<file path="config.mk">
export PLATFORM = asap7
export DESIGN_NAME = serial_tc_receiver_flat
export DESIGN_NICKNAME = d
export VERILOG_FILES = /design/src/rtl/serial_tc_receiver_if.sv /design/src/rtl/serial_tc_receiver.sv /design/src/flat_wrapper.sv
export SDC_FILE = /design/constraint.sdc
export NUM_CORES = 1
export LEC_CHECK = 0
export BUFFER_PORTS_ARGS = -buffer_cell BUFx4_ASAP7_75t_R
export CORE_UTILIZATION = 52
export CORNER = TC
export DETAILED_ROUTE_END_ITERATION = 8
export PLACE_DENSITY = 0.86
export SLEW_MARGIN = 20
export SYNTH_ARGS = -nofsm -noshare
export SYNTH_HDL_FRONTEND = slang
export SYNTH_SLANG_ARGS = --single-unit
export TNS_END_PERCENT = 50
</file>
<file path="constraint.sdc">
# times in ps, capacitances in fF
create_clock -name t_clk -period 266 [get_ports t_clk]
set_clock_uncertainty 5 [all_clocks]
set_input_delay 53.2 -clock t_clk [delete_from_list [all_inputs] [get_ports t_clk]]
set_output_delay 53.2 -clock t_clk [all_outputs]
set_load 5 [all_outputs]
</file>
<file path="src/rtl/serial_tc_receiver_if.sv">
// +----------------------------------------------------------------------+
// | serial_tc_receiver_if : serial-in / parallel-out link bundle          |
// | Rev 1.0                                                              |
// +----------------------------------------------------------------------+
`default_nettype none

interface serial_tc_receiver_if #(
  parameter int W = 8
);
  logic         s_in;
  logic         s_vld;
  logic         s_sof;
  logic [W-1:0] p_raw;
  logic [W-1:0] p_out;
  logic         p_vld;
  logic         p_min;
  logic         frm_err;

  modport master (
    output s_in, s_vld, s_sof,
    input  p_raw, p_out, p_vld, p_min, frm_err
  );

  modport slave (
    input  s_in, s_vld, s_sof,
    output p_raw, p_out, p_vld, p_min, frm_err
  );
endinterface

`default_nettype wire

</file>
<file path="src/rtl/serial_tc_receiver.sv">
// +----------------------------------------------------------------------+
// | serial_tc_receiver : LSB-first frame deserialiser with serial        |
// | two's-complement recovery of the original operand.                   |
// | Rev 1.0                                                              |
// +----------------------------------------------------------------------+
`default_nettype none

module serial_tc_receiver #(
  parameter int W = 8
) (
  input  wire logic             t_clk,
  input  wire logic             r_n,
  serial_tc_receiver_if.slave   bus
);

  localparam int                 c_cnt_w    = $clog2(W);
  localparam logic [c_cnt_w-1:0] c_last     = c_cnt_w'(W - 1);
  localparam logic [W-1:0]       c_min_word = {1'b1, {(W-1){1'b0}}};

  typedef enum logic [0:0] {
    IDLE  = 1'b0,
    SHIFT = 1'b1
  } state_t;

  state_t               r_state;
  state_t               w_state_nxt;
  logic [c_cnt_w-1:0]   r_cnt;
  logic [c_cnt_w-1:0]   w_cnt_nxt;
  logic                 r_seen;
  logic                 w_seen_nxt;
  // Bit 0 of each shift register is shifted out before it is ever read, so it is not kept.
  logic [W-1:1]         r_sh_raw;
  logic [W-1:1]         w_sh_raw_nxt;
  logic [W-1:1]         r_sh_out;
  logic [W-1:1]         w_sh_out_nxt;
  logic [W-1:0]         r_p_raw;
  logic [W-1:0]         w_p_raw_nxt;
  logic [W-1:0]         r_p_out;
  logic [W-1:0]         w_p_out_nxt;
  logic                 r_p_min;
  logic                 w_p_min_nxt;
  logic                 r_p_vld;
  logic                 w_p_vld_nxt;
  logic                 r_frm_err;
  logic                 w_frm_err_nxt;

  logic                 w_accept;
  logic                 w_restart;
  logic                 w_last;
  logic                 w_seen_eff;
  logic                 w_rb;
  logic [W-1:0]         w_raw_word;
  logic [W-1:0]         w_out_word;

  always_ff @(posedge t_clk or negedge r_n) begin
    if (!r_n) begin
      r_state   <= IDLE;
      r_cnt     <= '0;
      r_seen    <= 1'b0;
      r_sh_raw  <= '0;
      r_sh_out  <= '0;
      r_p_raw   <= '0;
      r_p_out   <= '0;
      r_p_min   <= 1'b0;
      r_p_vld   <= 1'b0;
      r_frm_err <= 1'b0;
    end else begin
      r_state   <= w_state_nxt;
      r_cnt     <= w_cnt_nxt;
      r_seen    <= w_seen_nxt;
      r_sh_raw  <= w_sh_raw_nxt;
      r_sh_out  <= w_sh_out_nxt;
      r_p_raw   <= w_p_raw_nxt;
      r_p_out   <= w_p_out_nxt;
      r_p_min   <= w_p_min_nxt;
      r_p_vld   <= w_p_vld_nxt;
      r_frm_err <= w_frm_err_nxt;
    end
  end

  always_comb begin
    w_state_nxt   = r_state;
    w_cnt_nxt     = r_cnt;
    w_seen_nxt    = r_seen;
    w_sh_raw_nxt  = r_sh_raw;
    w_sh_out_nxt  = r_sh_out;
    w_p_raw_nxt   = r_p_raw;
    w_p_out_nxt   = r_p_out;
    w_p_min_nxt   = r_p_min;
    w_p_vld_nxt   = 1'b0;
    w_frm_err_nxt = 1'b0;
    w_accept      = 1'b0;
    w_restart     = 1'b0;

    case (r_state)
      IDLE: begin
        if (bus.s_vld) begin
          if (bus.s_sof) begin
            w_accept    = 1'b1;
            w_restart   = 1'b1;
            w_state_nxt = SHIFT;
          end else begin
            w_frm_err_nxt = 1'b1;
          end
        end
      end
      SHIFT: begin
        if (bus.s_vld) begin
          w_accept = 1'b1;
          // A new start-of-frame abandons the partial frame, even at the last bit slot.
          if (bus.s_sof) begin
            w_restart     = 1'b1;
            w_frm_err_nxt = 1'b1;
          end
        end
      end
      default: w_state_nxt = IDLE;
    endcase

    w_seen_eff = w_restart ? 1'b0 : r_seen;
    w_rb       = w_seen_eff ? ~bus.s_in : bus.s_in;
    w_raw_word = {bus.s_in, r_sh_raw};
    w_out_word = {w_rb, r_sh_out};
    w_last     = (r_state == SHIFT) && !bus.s_sof && (r_cnt == c_last);

    if (w_accept) begin
      w_sh_raw_nxt = w_raw_word[W-1:1];
      w_sh_out_nxt = w_out_word[W-1:1];
      w_seen_nxt   = w_seen_eff | bus.s_in;
      w_cnt_nxt    = w_restart ? c_cnt_w'(1) : r_cnt + c_cnt_w'(1);
      if (w_last) begin
        w_p_raw_nxt = w_raw_word;
        w_p_out_nxt = w_out_word;
        w_p_min_nxt = (w_raw_word == c_min_word);
        w_p_vld_nxt = 1'b1;
        w_state_nxt = IDLE;
        w_cnt_nxt   = '0;
        w_seen_nxt  = 1'b0;
      end
    end
  end

  assign bus.p_raw   = r_p_raw;
  assign bus.p_out   = r_p_out;
  assign bus.p_min   = r_p_min;
  assign bus.p_vld   = r_p_vld;
  assign bus.frm_err = r_frm_err;

endmodule

`default_nettype wire

</file>
<file path="src/flat_wrapper.sv">
// flat-port wrapper written by rule: the top's interface ports become plain ports
module serial_tc_receiver_flat 
#(
  parameter int W = 8
)
  (t_clk, r_n, bus_s_in, bus_s_vld, bus_s_sof, bus_p_raw, bus_p_out, bus_p_vld, bus_p_min, bus_frm_err);
  serial_tc_receiver_if #(.W(W)) bus_i ();
  input  wire logic t_clk;
  input  wire logic r_n;
  input wire logic [$bits(bus_i.s_in)-1:0] bus_s_in;
  input wire logic [$bits(bus_i.s_vld)-1:0] bus_s_vld;
  input wire logic [$bits(bus_i.s_sof)-1:0] bus_s_sof;
  output wire logic [$bits(bus_i.p_raw)-1:0] bus_p_raw;
  output wire logic [$bits(bus_i.p_out)-1:0] bus_p_out;
  output wire logic [$bits(bus_i.p_vld)-1:0] bus_p_vld;
  output wire logic [$bits(bus_i.p_min)-1:0] bus_p_min;
  output wire logic [$bits(bus_i.frm_err)-1:0] bus_frm_err;
  assign bus_i.s_in = bus_s_in;
  assign bus_i.s_vld = bus_s_vld;
  assign bus_i.s_sof = bus_s_sof;
  assign bus_p_raw = bus_i.p_raw;
  assign bus_p_out = bus_i.p_out;
  assign bus_p_vld = bus_i.p_vld;
  assign bus_p_min = bus_i.p_min;
  assign bus_frm_err = bus_i.frm_err;
  serial_tc_receiver #(.W(W)) u_core (.t_clk(t_clk), .r_n(r_n), .bus(bus_i));
endmodule
</file>
<file path="asap7_excerpts/config.mk">
# From asap7/config.mk (excerpt)
# A value set with ?= is a default, which the design's own settings replace.
export DONT_USE_CELLS          = *x1p*_ASAP7* *xp*_ASAP7*
export DONT_USE_CELLS          += SDF* ICG*
export IO_PLACER_H             ?= M4
export IO_PLACER_V             ?= M5
export MIN_ROUTING_LAYER       ?= M2
export MIN_CLK_ROUTING_LAYER   ?= M4
export MAX_ROUTING_LAYER       ?= M7
</file>
<file path="asap7_excerpts/tech.lef">
# From asap7/lef/asap7_tech_1x_201209.lef (excerpt)
LAYER M1
  TYPE ROUTING ;
  DIRECTION VERTICAL ;
  PITCH 0.036 ;
  WIDTH 0.018 ;
END M1
LAYER M2
  TYPE ROUTING ;
  DIRECTION HORIZONTAL ;
  WIDTH 0.018 ;
  PITCH 0.045 0.036 ;
END M2
LAYER M3
  TYPE ROUTING ;
  DIRECTION VERTICAL ;
  PITCH 0.036 ;
  WIDTH 0.018 ;
END M3
LAYER M4
  TYPE ROUTING ;
  DIRECTION HORIZONTAL ;
  PITCH 0.048 ;
  WIDTH 0.024 ;
END M4
LAYER M5
  TYPE ROUTING ;
  DIRECTION VERTICAL ;
  PITCH 0.048 ;
  WIDTH 0.024 ;
END M5
LAYER M6
  TYPE ROUTING ;
  DIRECTION HORIZONTAL ;
  PITCH 0.064 ;
  WIDTH 0.032 ;
END M6
LAYER M7
  TYPE ROUTING ;
  DIRECTION VERTICAL ;
  PITCH 0.064 ;
  WIDTH 0.032 ;
  TYPE ROUTING ;
  DIRECTION VERTICAL ;
END M7
# From asap7/lef/asap7sc7p5t_28_R_1x_220121a.lef (excerpt)
SITE asap7sc7p5t
  CLASS CORE ;
  SIZE 0.054 BY 0.270 ;
END asap7sc7p5t
</file>
<file path="asap7_excerpts/setRC.tcl">
# From asap7/setRC.tcl (excerpt)
# kohm/um and fF/um, for estimates until the routed wires are extracted.
set_layer_rc -layer M2 -resistance 4.62311E-02 -capacitance 1.84542E-01
set_layer_rc -layer M3 -resistance 3.63251E-02 -capacitance 1.53955E-01
set_layer_rc -layer M4 -resistance 2.03083E-02 -capacitance 1.89434E-01
set_layer_rc -layer M5 -resistance 1.93005E-02 -capacitance 1.71593E-01
set_layer_rc -layer M6 -resistance 1.18619E-02 -capacitance 1.76146E-01
set_layer_rc -layer M7 -resistance 1.25311E-02 -capacitance 1.47030E-01
set_wire_rc -signal -resistance 3.23151E-02 -capacitance 1.73323E-01
set_wire_rc -clock -resistance 5.13971E-02 -capacitance 1.44549E-01
</file>
<file path="asap7_excerpts/cells.lib">
/* Excerpt of the cell library that the flow read, with its values unchanged. Cells: for some kinds
   of gate, the type with the most total area after synthesis (run 1). Some cells of the worst setup
   path after layout (run 1) are included. Delay tables are given for some arcs of that path. Units
   and nominal conditions, the same in each file, are given once. Other cells, attributes and tables
   are omitted. */
/* asap7/lib/NLDM/asap7sc7p5t_OA_RVT_TT_nldm_211120.lib.gz */
library (asap7sc7p5t_OA_RVT_TT_nldm_211120) {
  delay_model : table_lookup;
  capacitive_load_unit (1,ff);
  leakage_power_unit : "1pW";
  time_unit : "1ps";
  voltage_unit : "1V";
  input_threshold_pct_fall : 50;
  input_threshold_pct_rise : 50;
  nom_temperature : 25;
  nom_voltage : 0.7;
  output_threshold_pct_fall : 50;
  output_threshold_pct_rise : 50;
  slew_lower_threshold_pct_fall : 10;
  slew_lower_threshold_pct_rise : 10;
  slew_upper_threshold_pct_fall : 90;
  slew_upper_threshold_pct_rise : 90;
  operating_conditions (PVT_0P7V_25C) {
    process : 1;
    temperature : 25;
    voltage : 0.7;
  }
  lu_table_template (delay_template_7x7_x1) {
    variable_1 : input_net_transition;
    variable_2 : total_output_net_capacitance;
  }
  cell (OA21x2_ASAP7_75t_R) {
    area : 0.10206;
    leakage_power () {
      value : 177.822;
    }
    pin (Y) {
      direction : output;
      function : "(A1 * B) + (A2 * B)";
      max_capacitance : 92.16;
      timing () {
        related_pin : "A2";
        timing_sense : positive_unate;
        timing_type : combinational;
        cell_rise (delay_template_7x7_x1) {
          index_1 ("5, 10, 20, 40, 80, 160, 320");
          index_2 ("1.44, 2.88, 5.76, 11.52, 23.04, 46.08, 92.16");
          values ( \
            "20.4887, 24.1613, 30.5242, 42.2934, 65.2524, 110.895, 202.052", \
            "21.9589, 25.6327, 31.9927, 43.7654, 66.7226, 112.372, 203.535", \
            "25.0815, 28.7889, 35.1427, 46.9353, 69.8954, 115.543, 206.698", \
            "30.4579, 34.2161, 40.6171, 52.3912, 75.3931, 120.895, 212.078", \
            "37.5219, 41.3087, 47.7612, 59.6693, 82.7728, 128.479, 219.645", \
            "46.9983, 50.9958, 57.5729, 69.4294, 92.5003, 138.457, 229.699", \
            "59.203, 63.6629, 70.8794, 82.654, 105.725, 151.373, 243.092" \
          );
        }
      }
    }
    pin (A1) {
      direction : input;
      capacitance : 0.554684;
    }
    pin (A2) {
      direction : input;
      capacitance : 0.584891;
    }
    pin (B) {
      direction : input;
      capacitance : 0.572654;
    }
  }
}
/* asap7/lib/NLDM/asap7sc7p5t_SEQ_RVT_TT_nldm_220123.lib */
library (asap7sc7p5t_SEQ_RVT_TT_nldm_220123) {
  cell (DFFASRHQNx1_ASAP7_75t_R) {
    area : 0.37908;
    leakage_power () {
      value : 288.555;
    }
    pin (QN) {
      direction : output;
      function : "IQN";
      max_capacitance : 46.08;
    }
    pin (CLK) {
      direction : input;
      capacitance : 0.462899;
    }
    pin (D) {
      direction : input;
      capacitance : 0.561679;
    }
    pin (RESETN) {
      direction : input;
      capacitance : 0.73979;
    }
    pin (SETN) {
      direction : input;
      capacitance : 1.07945;
    }
    ff (IQN,IQNN) {
      clear : "!SETN";
      clocked_on : "CLK";
      next_state : "!D";
      preset : "!RESETN";
    }
  }
}
/* asap7/lib/NLDM/asap7sc7p5t_SIMPLE_RVT_TT_nldm_211120.lib.gz */
library (asap7sc7p5t_SIMPLE_RVT_TT_nldm_211120) {
  lu_table_template (delay_template_7x7_x1) {
    variable_1 : input_net_transition;
    variable_2 : total_output_net_capacitance;
  }
  cell (OR4x1_ASAP7_75t_R) {
    area : 0.10206;
    leakage_power () {
      value : 88.8269;
    }
    pin (Y) {
      direction : output;
      function : "(A) + (B) + (C) + (D)";
      max_capacitance : 46.08;
      timing () {
        related_pin : "C";
        timing_sense : positive_unate;
        timing_type : combinational;
        cell_fall (delay_template_7x7_x1) {
          index_1 ("5, 10, 20, 40, 80, 160, 320");
          index_2 ("0.72, 1.44, 2.88, 5.76, 11.52, 23.04, 46.08");
          values ( \
            "35.9731, 40.037, 46.6531, 57.6871, 77.3839, 115.103, 189.812", \
            "37.0221, 41.0928, 47.6996, 58.7343, 78.4318, 116.153, 190.878", \
            "39.0437, 43.1296, 49.7185, 60.7637, 80.4681, 118.192, 192.902", \
            "42.902, 46.9748, 53.553, 64.5761, 84.3151, 121.999, 196.723", \
            "48.9047, 53.1594, 59.9944, 71.2785, 91.1183, 128.847, 203.599", \
            "57.799, 62.252, 69.3914, 80.9664, 101.113, 139.253, 214.079", \
            "72.4638, 77.395, 85.0351, 97.0847, 117.632, 155.857, 231.049" \
          );
        }
      }
    }
    pin (A) {
      direction : input;
      capacitance : 0.596175;
    }
    pin (B) {
      direction : input;
      capacitance : 0.551855;
    }
    pin (C) {
      direction : input;
      capacitance : 0.547777;
    }
    pin (D) {
      direction : input;
      capacitance : 0.567232;
    }
  }
}
</file>
-- After elaboration in Yosys (flattened, before gate mapping)
Index checks and enable logic that the tools add are counted.
- add/subtract/negate cells: 1
- multiply operators: 0
- divide/modulo/power cells: 0
- magnitude comparators: 0
- equal/unequal tests: 2
- shift operators: 0
- mux-type cells: 17
- bitwise logic cells: 3
- reductions and logical operators: 4
- operator list (kind ; number):
    1-bit 2-to-1 mux ; 13
    8-bit == test, second input constant ; 1
    3-bit 2-to-1 mux ; 2
    1-bit case mux with 2 select lines ; 2
    3-bit by 1-bit adder with 3-bit output, second input constant ; 1
    3-bit == test, second input constant ; 1
    1-bit logical AND ; 2
    1-bit inverter ; 2
    2-bit AND reduction ; 1
    1-bit logical NOT ; 1
    1-bit bitwise OR ; 1
- register bits: 38
- bits in latches: 0
- memory bits (writable): 0
- memory bits (read-only): 0
- bits of input ports: 5
- memories: 0

-- Depth between registers and ports, before layout
Gate-level depths: netlist (run 1).
- word-level depth: 5
- mapped depth: 7
- gate-level depth less buffers: 4

-- Worst setup path after synthesis (run 1)
Ideal clock, no wire load.
- path kind: register to register
- from: reg u_core.r_state
- to: reg u_core.r_p_out[4] (netlist: u_core.bus.p_out[4])
- arrival time: 237.2 ps
- required time: 242.0 ps
- path slack: 4.8 ps
- stages on the path, launching flop included: 8
- buffers on the path: 3
- clock period less this slack: 261.2 ps
- cell sequence: DFFASRHQNx1 > BUFx6f > OR4x1 > BUFx6f > OR3x2 > INVx5 > BUFx12f > OA21x2
- cells in the longest elaborated chain, start to end: 3
- elaborated cells between the ends (all ways): 5
- classes of those cells: mux (1); bitwise (1); reduce/logical (3)
- RTL lines (item ; line ; source):
    start: declaration ; serial_tc_receiver.sv:25 ; state_t r_state;
    start signal: assignment ; serial_tc_receiver.sv:68 ; r_state <= w_state_nxt;
    1-bit inverter or 1-bit logical AND (tied branches) ; - ;
    1-bit case mux with 2 select lines or 1-bit logical AND (tied branches) ; serial_tc_receiver.sv:95, serial_tc_receiver.sv:124 ;
    2-bit AND reduction (no source line) (*) ; - ;
    end signal: assignment ; serial_tc_receiver.sv:74 ; r_p_out <= w_p_out_nxt;
    end: declaration ; serial_tc_receiver.sv:38 ; logic [W-1:0] r_p_out;
Every way passes the cells marked *; elsewhere a longest branch is shown, timed or not.
A chain may end at the register's enable or synchronous reset.

-- Worst setup path after layout (run 1)
- from: reg u_core.r_state
- to: reg u_core.r_p_raw[7] (netlist: u_core.bus.p_raw[7])
- cells in the longest elaborated chain, start to end: 3
- elaborated cells between the ends (all ways): 5
- classes of those cells: mux (1); bitwise (1); reduce/logical (3)
- RTL lines (item ; line ; source):
    1-bit inverter or 1-bit logical AND (tied branches) ; - ;
    1-bit case mux with 2 select lines or 1-bit logical AND (tied branches) ; serial_tc_receiver.sv:95, serial_tc_receiver.sv:124 ;
    2-bit AND reduction (no source line) (*) ; - ;
    end signal: assignment ; serial_tc_receiver.sv:73 ; r_p_raw <= w_p_raw_nxt;
    end: declaration ; serial_tc_receiver.sv:36 ; logic [W-1:0] r_p_raw;
Marked as above.

-- Use of the excerpt's cells after synthesis (run 1)
- instances and area (library cell ; number ; area (um^2)):
    DFFASRHQNx1 ; 38 ; 14.405
    OA21x2 ; 18 ; 1.837
    OR4x1 ; 18 ; 1.837
    other types (26) ; 110 ; 9.462
    total ; 184 ; 27.542

-- Slew, load and delay along the final worst setup path (run 1)
Extracted parasitics: loads include the wires, and delays are computed at the effective capacitance, not at the whole load.
- path kind: register to register
- launch clock arrival: 52.7 ps
- arc by arc (library cell ; arc ; edges ; input wire delay (ps) ; input slew (ps) ; output load (fF) ; arc delay (ps) ; arrival at the output (ps)):
    DFFASRHQNx1 ; CLK->QN ; rise->fall ; 0.0 ; 35.4 ; 3.51 ; 79.4 ; 132.1
    OR4x1 ; C->Y ; fall->fall ; 0.2 ; 43.4 ; 1.37 ; 47.1 ; 179.4
    OR3x2 ; C->Y ; fall->fall ; 0.1 ; 18.9 ; 3.56 ; 43.6 ; 223.1
    INVx5 ; A->Y ; fall->rise ; 0.3 ; 22.4 ; 13.95 ; 20.5 ; 243.9
    OA21x2 ; A2->Y ; rise->rise ; 2.6 ; 31.6 ; 0.62 ; 26.1 ; 272.5
- arrival time: 272.6 ps
- required time: 298.0 ps
- path slack: 25.4 ps

==> results of run 1 <==
cells in the final DEF, fill, tap and decap left out, types with 2 or more instances in the layout:
master	Yosys	layout
INVx3	0	2
AO21x1	5	5
NOR2x1	3	3
BUFx3	1	12
OR4x1	18	18
BUFx4	0	23
AND4x1	2	2
TIEHIx1	1	38
INVx1	40	40
OA21x2	18	18
OA211x2	13	13
AND5x1	2	2
AOI21x1	13	13
AOI211x1	2	2
DFFASRHQNx1	38	38
BUFx2	12	6
kinds of logic (layout without fill, tap and decap cells):
| family | count (synthesis) | after routing |
|---|---|---|
| other cells | 1 | 38 |
| flops | 38 | 38 |
| simple gates | 30 | 30 |
| compound gates | 56 | 56 |
| xor+xnor | 2 | 2 |
| buf+inv | 57 | 85 |
critical path, stage by stage, from the launching register on:
cell and delay (ps):
DFFASRHQNx1 79, OR4x1 47, OR3x2 44, INVx5 21, OA21x2 26
sequential cells by signal, summed over array words and instances (netlist names):
register,cells
u_core.r_cnt,3
u_core.bus.p_out,8
u_core.r_sh_raw,7
u_core.bus.p_min,1
u_core.bus.p_raw,8
u_core.r_state,1
u_core.r_sh_out,7
u_core.r_seen,1
u_core.bus.p_vld,1
u_core.bus.frm_err,1
stage by stage:
step | utilization, % | hold slack [ps] | cells | worst slack [ps] | area (um^2)
after floorplan | - | 27.04 | 221 | 4.798 | 29.16
after global placement | 64.09 | 52.82 | 292 | 36.33 | 32.56
after detailed placement | 64.09 | 53.74 | 292 | 34.64 | 32.56
after CTS | 65.44 | 3.092 | 300 | 25.83 | 33.24
after global routing | 65.59 | 16.31 | 301 | 22.15 | 33.32
final | 65.59 | 15.79 | 301 | 25.38 | 33.32
worst max-delay path by stage:
stage / depth (start not counted) / from / slack (ps) / endpoint
2_1_floorplan: 7 / u_core.r_state / 5 / u_core.bus.p_out[4]
3_3_place_gp: 6 / bus_s_vld / 36 / u_core.bus.p_raw[7]
3_5_place_dp: 4 / u_core.r_state / 35 / u_core.bus.p_out[6]
4_1_cts: 4 / u_core.r_state / 26 / u_core.bus.p_raw[0]
5_1_grt: 4 / u_core.r_state / 22 / u_core.bus.p_raw[0]
6_report: 4 / u_core.r_state / 25 / u_core.bus.p_raw[7]
area by class of cell:
| type | instances | area, um^2 | share of cell area [%] |
|---|---|---|---|
| multi-input cells | 88 | 9.725 | 29.19 |
| inverters | 41 | 1.852 | 5.558 |
| flip-flops and latches | 38 | 14.41 | 43.24 |
| tie cells | 38 | 1.662 | 4.989 |
| clock inverters | 2 | 0.1458 | 0.4376 |
| well taps | 52 | 1.516 | 4.551 |
| clock buffers | 6 | 0.5395 | 1.619 |
| repair buffers | 36 | 3.470 | 10.42 |
per-layer routing:
metal / vias up / GRT usage [%]
M4: 19 / 2.455
M2: 1094 / 15.21
M5: 0 / 2.613
M6: 0 / 0
M3: 106 / 14.44
M1: 708 / -
M7: - / 0
power by group through the flow:
stage | clock (W) | sequential [W] | combinational, W
floorplan | 0 | 0.000277 | 0.000209
global placement | 0 | 0.000281 | 0.000291
detailed placement | 0 | 0.000281 | 0.000295
CTS | 0.0000929 | 0.000276 | 0.000295
global route | 0.0000977 | 0.000279 | 0.000306
finish | 0.0000916 | 0.000276 | 0.000294
what timing repair did:
item | in CTS | in global routing
hold buffers | 0 | 1
hold endpoints to repair | 0 | 2
resized for setup | 0 | 0
setup endpoints to repair | 0 | 0
==> reports/qor.yml, run 1 <==
setup_viol: 0
h-tree-depth: 2
yosysTopAreaCell: "DFFASRHQNx1"
core_um2: 50.80
synth_comb_area_leader: "compound AO/OA/AOI/OAI gates"
powerDensity_mw_per_mm2: 19840
critPathLaunchType: "flip-flop"
p_leak_nw: 21.60
r2r_cells: 4
worst_pin_slew_ps: 95.52
grt_pass1_vias: 1765
synth_common_cells: "INVx1 (40), DFFASRHQNx1 (38), OA21x2 (18), OR4x1 (18)"
fin_nets: 253
cts_tree: "built"
hold_path.class: "in -> async"
postSynth.asyncResetShare_pct: 100.0
insertedDiodeCount: 0
die_y_um: 9.277
max-cap-violations: 0
ys_warn_count: 1
r2r_slack_ps: 25
yosys.area_share.simple_pct: 10.85
ys_seq_elements: 38
crit_arrival_ps: 273
layout-drive-gt1-share_pct: 32.53
pwr-share-clk_pct: 13.9
drt-m2-wl_um: 169
synth_compound_area_share_pct: 23.29
num_rows: 26
end_kind: "flip-flop"
grt_pass1_wl_um: 796
highest_layer: "M5"
vias: 1927
detail-route-antenna-nets: 0
synth_top_area_share_pct: 52.30
crit_required_ps: 298
drc: 0
rsz0062_at_grt: "false"
grt_usage_pct: 7.111
syn_to_final_growth_pct: 20.96
grt_max_degree: 39
seqPwrFrac_pct: 41.7
avgSynthCellArea_um2: 0.1497
via_per_inst: 6.402
die_width_um: 9.277
pwr-share-comb_pct: 44.5
wl_m3_um: 242
gp_congestion: 0.4981
switching_share_pct: 37.70
synthCells: 184
post-dp-hpwl_um: 332
clkLatencyLatePin_ps: 54
setup_tns_ps: 0
cts_buffer_depth: 2
clkTransAtPathRegs_ps: 38
grt_overflow: 0
wire_per_inst_um: 1.565
firstDrtPassIters: 3
p_switching_w: 0.0002491
worstPathMaxFanout: 18
synthXorXnorAreaFrac_pct: 1.165
numCtsBuffers: 5
dieArea_um2: 86.06
r2r_start: "u_core.r_state"
yosys-top-cells-area: "DFFASRHQNx1 (52%), OA21x2 (6.7%), OR4x1 (6.7%), INVx1 (6.4%), AOI21x1 (5.5%)"
hold_violations: 0
cts_setup_buffers: 0
numPortBuffers: 23
wl_m4_um: 40
power_w: 0.0006609
irDropWorstVdd_uv: 3642
drv_slew: 0
status: "finished, final reports clean"
path_class: "reg -> reg"
fin_crit_sh_pct: 90.46
synth_most_common_cell: "INVx1"
r2r_end: "u_core.bus.p_raw[7]"
clock.fmax_mhz: 4156
synthFlopType: "DFFASRHQNx1"
cts_root_buffer: "BUFx2"
synth_adder_area_share_pct: 0
start_util_pct: 54.22
drt-total-wl_um: 471
drtIter0Drc: 86
fillers: 258
clock-sinks: 38
ys_types: 29
synth-seq-area-share_pct: 52.30
period_minus_slack_ps: 240.6
ios: 24
slew-limit-headroom_pct: 70.15
syn_area_um2: 27.54
p_int_w: 0.0004117
Note: power is estimated with default switching activity, not from simulation.
==> inputs of run 2 (changes only) <==
RECOVER_POWER = 25   (was not set)
==> reports/qor.yml, run 2 (synthesis gave the netlist of run 1 again) <==
clock-sinks: 38
detail-route-antenna-nets: 0
numCtsBuffers: 5
drt-total-wl_um: 471
numPortBuffers: 23
fin_nets: 253
syn_to_final_growth_pct: 20.86
max-cap-violations: 0
end_kind: "flip-flop"
firstDrtPassIters: 3
slowest_delay_ps: 79
gp_congestion: 0.4981
highest_layer: "M5"
hold_violations: 0
cts_buffer_depth: 2
die_width_um: 9.277
cp_slowest_cell: "DFFASRHQNx1"
critPathLaunchType: "flip-flop"
drv_slew: 0
status: "finished, final reports clean"
crit_family: "simple AND/OR/NAND/NOR gates"
start_util_pct: 54.22
drt-m2-wl_um: 169
post-dp-hpwl_um: 332
grt_usage_pct: 7.111
wl_m3_um: 242
final_common_cell: "INVx1"
h-tree-depth: 2
hold_path.class: "in -> async"
grt_overflow: 0
setup_viol: 0
crit_required_ps: 298
num_rows: 26
wl_m4_um: 40
layout_common_cells: "INVx1 (40), DFFASRHQNx1 (38), TIEHIx1 (38)"
wire_per_inst_um: 1.565
layout-drive-gt1-share_pct: 32.53
fillers: 259
worstPathMaxFanout: 18
cts_tree: "built"
cts_root_buffer: "BUFx2"
vias: 1927
p_leak_nw: 21.54
irDropWorstVdd_uv: 3643
ios: 24
dieArea_um2: 86.06
crit_arrival_ps: 273
cp_num_buf_inv: 1
multi_input_area_um2: 9.725
drc: 0
clkLatencyLatePin_ps: 54
slew-limit-headroom_pct: 48.00
grt_pass1_vias: 1765
worst_pin_slew_ps: 166.4
cts_setup_buffers: 0
via_per_inst: 6.402
die_y_um: 9.277
regArea_um2: 14.41
fin_crit_sh_pct: 90.46
powerDensity_mw_per_mm2: 19850
drtIter0Drc: 86
setup_tns_ps: 0
grt_max_degree: 39
whs_ps: 31.79
period_minus_slack_ps: 240.6
critical_path.cell_chain: "OR4x1, OR3x2, INVx5, OA21x2"
insertedDiodeCount: 0
clock.fmax_mhz: 4156
grt_pass1_wl_um: 796
clkTransAtPathRegs_ps: 38
core_um2: 50.80
path_class: "reg -> reg"
rsz0062_at_grt: "false"
==> run 2: cell types whose count changed in the layout (fill, tap and decap cells not counted) <==
cell and change:
BUFx2 +1, BUFx4 -1
==> run 2: path summary, 6_finish.rpt <==
kind                                         start                   to  slack (ps)  cells past startpoint
worst min-delay path                           r_n  u_core.bus.p_raw[1]          32                      2
worst max-delay path                u_core.r_state  u_core.bus.p_raw[7]          25                      4
worst max register to register      u_core.r_state  u_core.bus.p_raw[7]          25                      4
min in group t_clk                       bus_s_sof     u_core.bus.p_vld          32                      3
max in group asynchronous                      r_n  u_core.bus.p_out[2]         184                      2
worst min register to register  u_core.r_sh_out[1]   u_core.r_sh_out[1]          51                      1
==> run 2: worst register-to-register path: stages, from the launching register on <==
cell	delay [ps]
DFFASRHQNx1	79
OR4x1	47
OR3x2	44
INVx5	21
OA21x2	29
==> run 2: layer usage <==
layer / vias to the layer above / track usage, %
M1: 708 / -
M2: 1094 / 15.21
M3: 106 / 14.44
M4: 19 / 2.455
M5: 0 / 2.613
M6: 0 / 0
M7: - / 0
==> run 2: per-stage QoR <==
step	worst slack [ps]	total power, W	cell area [um^2]	std cells	util, %
global route	22.15	0.0006826	33.29	301	65.53
finish	25.38	0.0006608	33.29	301	65.53
detailed placement	34.64	0.0005755	32.56	292	64.09
global placement	36.33	0.0005719	32.56	292	64.09
CTS	25.83	0.0006637	33.24	300	65.44
floorplan	4.798	0.0004866	29.16	221	-
==> run 2: where the power goes <==
group          switching, W  total (W)  internal, W
combinational      0.000158   0.000294     0.000135
sequential        0.0000342   0.000276     0.000241
clock             0.0000567  0.0000916    0.0000348
==> run 2: timing repair <==
action	CTS	global route
hold buffers	0	1
gates resized for setup	0	0
setup endpoints to repair	0	0
endpoints found under the hold margin	0	2
==> run 2: cell type report <==
cell class,count,area share [%]
sequential,38,43.28
multi-input combinational,88,29.22
timing repair buffer,36,10.34
inverter,41,5.563
tie,38,4.993
tap,52,4.555
clock buffer,6,1.621
clock inverter,2,0.4380
==> inputs of run 3 (changes only) <==
CORE_UTILIZATION = 60   (was 52)
PLACE_DENSITY = 0.92   (was 0.86)
clock period = 310 ps   (was 266 ps; I/O delays follow)
==> reports/qor.yml, run 3 (synthesis gave the netlist of run 1 again) <==
setup_tns_ps: 0
period_minus_slack_ps: 253.4
gp_congestion: 0.4925
core_um2: 43.39
worstPathMaxFanout: 18
ios: 24
h-tree-depth: 2
crit_start: "u_core.r_state"
die_y_um: 8.775
fillers: 224
multi_input_area_um2: 9.725
die_width_um: 8.775
hold_path.class: "in -> async"
worstSetupPathDepth: 4
max-cap-violations: 0
regArea_um2: 14.41
whs_ps: 27.37
via_per_inst: 6.347
crit_arrival_ps: 286
finalNonFillerCells: 288
syn_to_final_growth_pct: 17.68
drtIter0Drc: 52
irDropWorstVdd_uv: 3173
grt_max_degree: 39
cts_root_buffer: "BUFx2"
clock-sinks: 38
p_leak_nw: 20.53
detail-route-antenna-nets: 0
r2r_start: "u_core.r_state"
post-dp-hpwl_um: 327.2
end_kind: "flip-flop"
numCtsBuffers: 5
place_inst: 281
num_rows: 24
grt_overflow: 0
drt-total-wl_um: 457
worst_pin_slew_ps: 160.9
hold_violations: 0
cp_num_buf_inv: 1
final_common_cell: "INVx1"
grt_usage_pct: 7.943
setup_viol: 0
cts_resized: 0
status: "finished, final reports clean"
slowest_delay_ps: 90
cts-hold-fix-buffers: 0
insertedDiodeCount: 0
slew-limit-headroom_pct: 49.73
cts_tree: "built"
wire_per_inst_um: 1.587
fin_nets: 245
critical_path.cell_chain: "OR4x1, OR3x2, INVx5, OA21x2"
drc: 0
layout_common_cells: "INVx1 (40), DFFASRHQNx1 (38), TIEHIx1 (38)"
crit_required_ps: 343
clkLatencyLatePin_ps: 54
crit_family: "simple AND/OR/NAND/NOR gates"
r2r_end: "u_core.bus.p_raw[6]"
clock.fmax_mhz: 3946
cts_setup_buffers: 0
firstDrtPassIters: 4
vias: 1828
path_class: "reg -> reg"
grt_pass1_vias: 1716
start_util_pct: 63.48
powerDensity_mw_per_mm2: 17170
drv_slew: 0
r2r_slack_ps: 57
cts_buffer_depth: 2
layout-drive-gt1-share_pct: 30.00
post-route-util_pct: 74.70
rsz0062_at_grt: "false"
fin_crit_sh_pct: 81.74
numPortBuffers: 23
r2r_cells: 4
cp_slowest_cell: "DFFASRHQNx1"
dieArea_um2: 77.00
critPathLaunchType: "flip-flop"
setup.worst_path.end: "u_core.bus.p_raw[6]"
grt_pass1_wl_um: 765
clkTransAtPathRegs_ps: 36
run 3: changes by cell type in the layout (fill, tap and decap cells not counted):
cell	delta
BUFx3	-7
INVx3	-1
BUFx2	-1
run 3: through the flow:
stage          area, um^2  power (W)  setup WS [ps]
6_report            32.41  0.0005566          56.59
5_1_grt             32.41  0.0005744          51.04
4_1_cts             32.44  0.0005582          56.69
3_5_place_dp        31.83  0.0004876          51.17
3_3_place_gp        31.83  0.0004835          55.75
2_1_floorplan       29.16  0.0004176          48.80
run 3: area by class of cell:
class | instances | area share [%]
sequential | 38 | 44.44
multi-input combinational | 88 | 30.00
timing repair buffer | 28 | 8.502
inverter | 41 | 5.713
tie | 38 | 5.128
tap | 48 | 4.318
clock buffer | 6 | 1.664
clock inverter | 1 | 0.2249
run 3: layer usage:
metal | vias up | routed length, um | GRT usage, %
M4 | 22 | 47 | 2.842
M6 | 0 | 0 | 0
M2 | 998 | 148 | 16.71
M1 | 691 | - | -
M7 | - | 0 | 0
M5 | 0 | 16 | 3.143
M3 | 117 | 245 | 16.20
run 3: where the power goes:
group / total, W / internal, W / switching (W)
clock network: 0.0000749 / 0.0000286 / 0.0000463
registers: 0.000242 / 0.000207 / 0.0000346
logic: 0.000240 / 0.000110 / 0.000129
run 3: worst min-delay path by stage:
stage	endpoint	slack [ps]	cells after the start
2_1_floorplan	u_core.bus.frm_err	36	0
3_3_place_gp	u_core.r_sh_out[1]	53	1
3_5_place_dp	u_core.r_sh_out[1]	53	1
4_1_cts	u_core.bus.p_raw[5]	15	1
5_1_grt	u_core.bus.p_raw[5]	27	1
6_report	u_core.bus.p_raw[5]	27	1
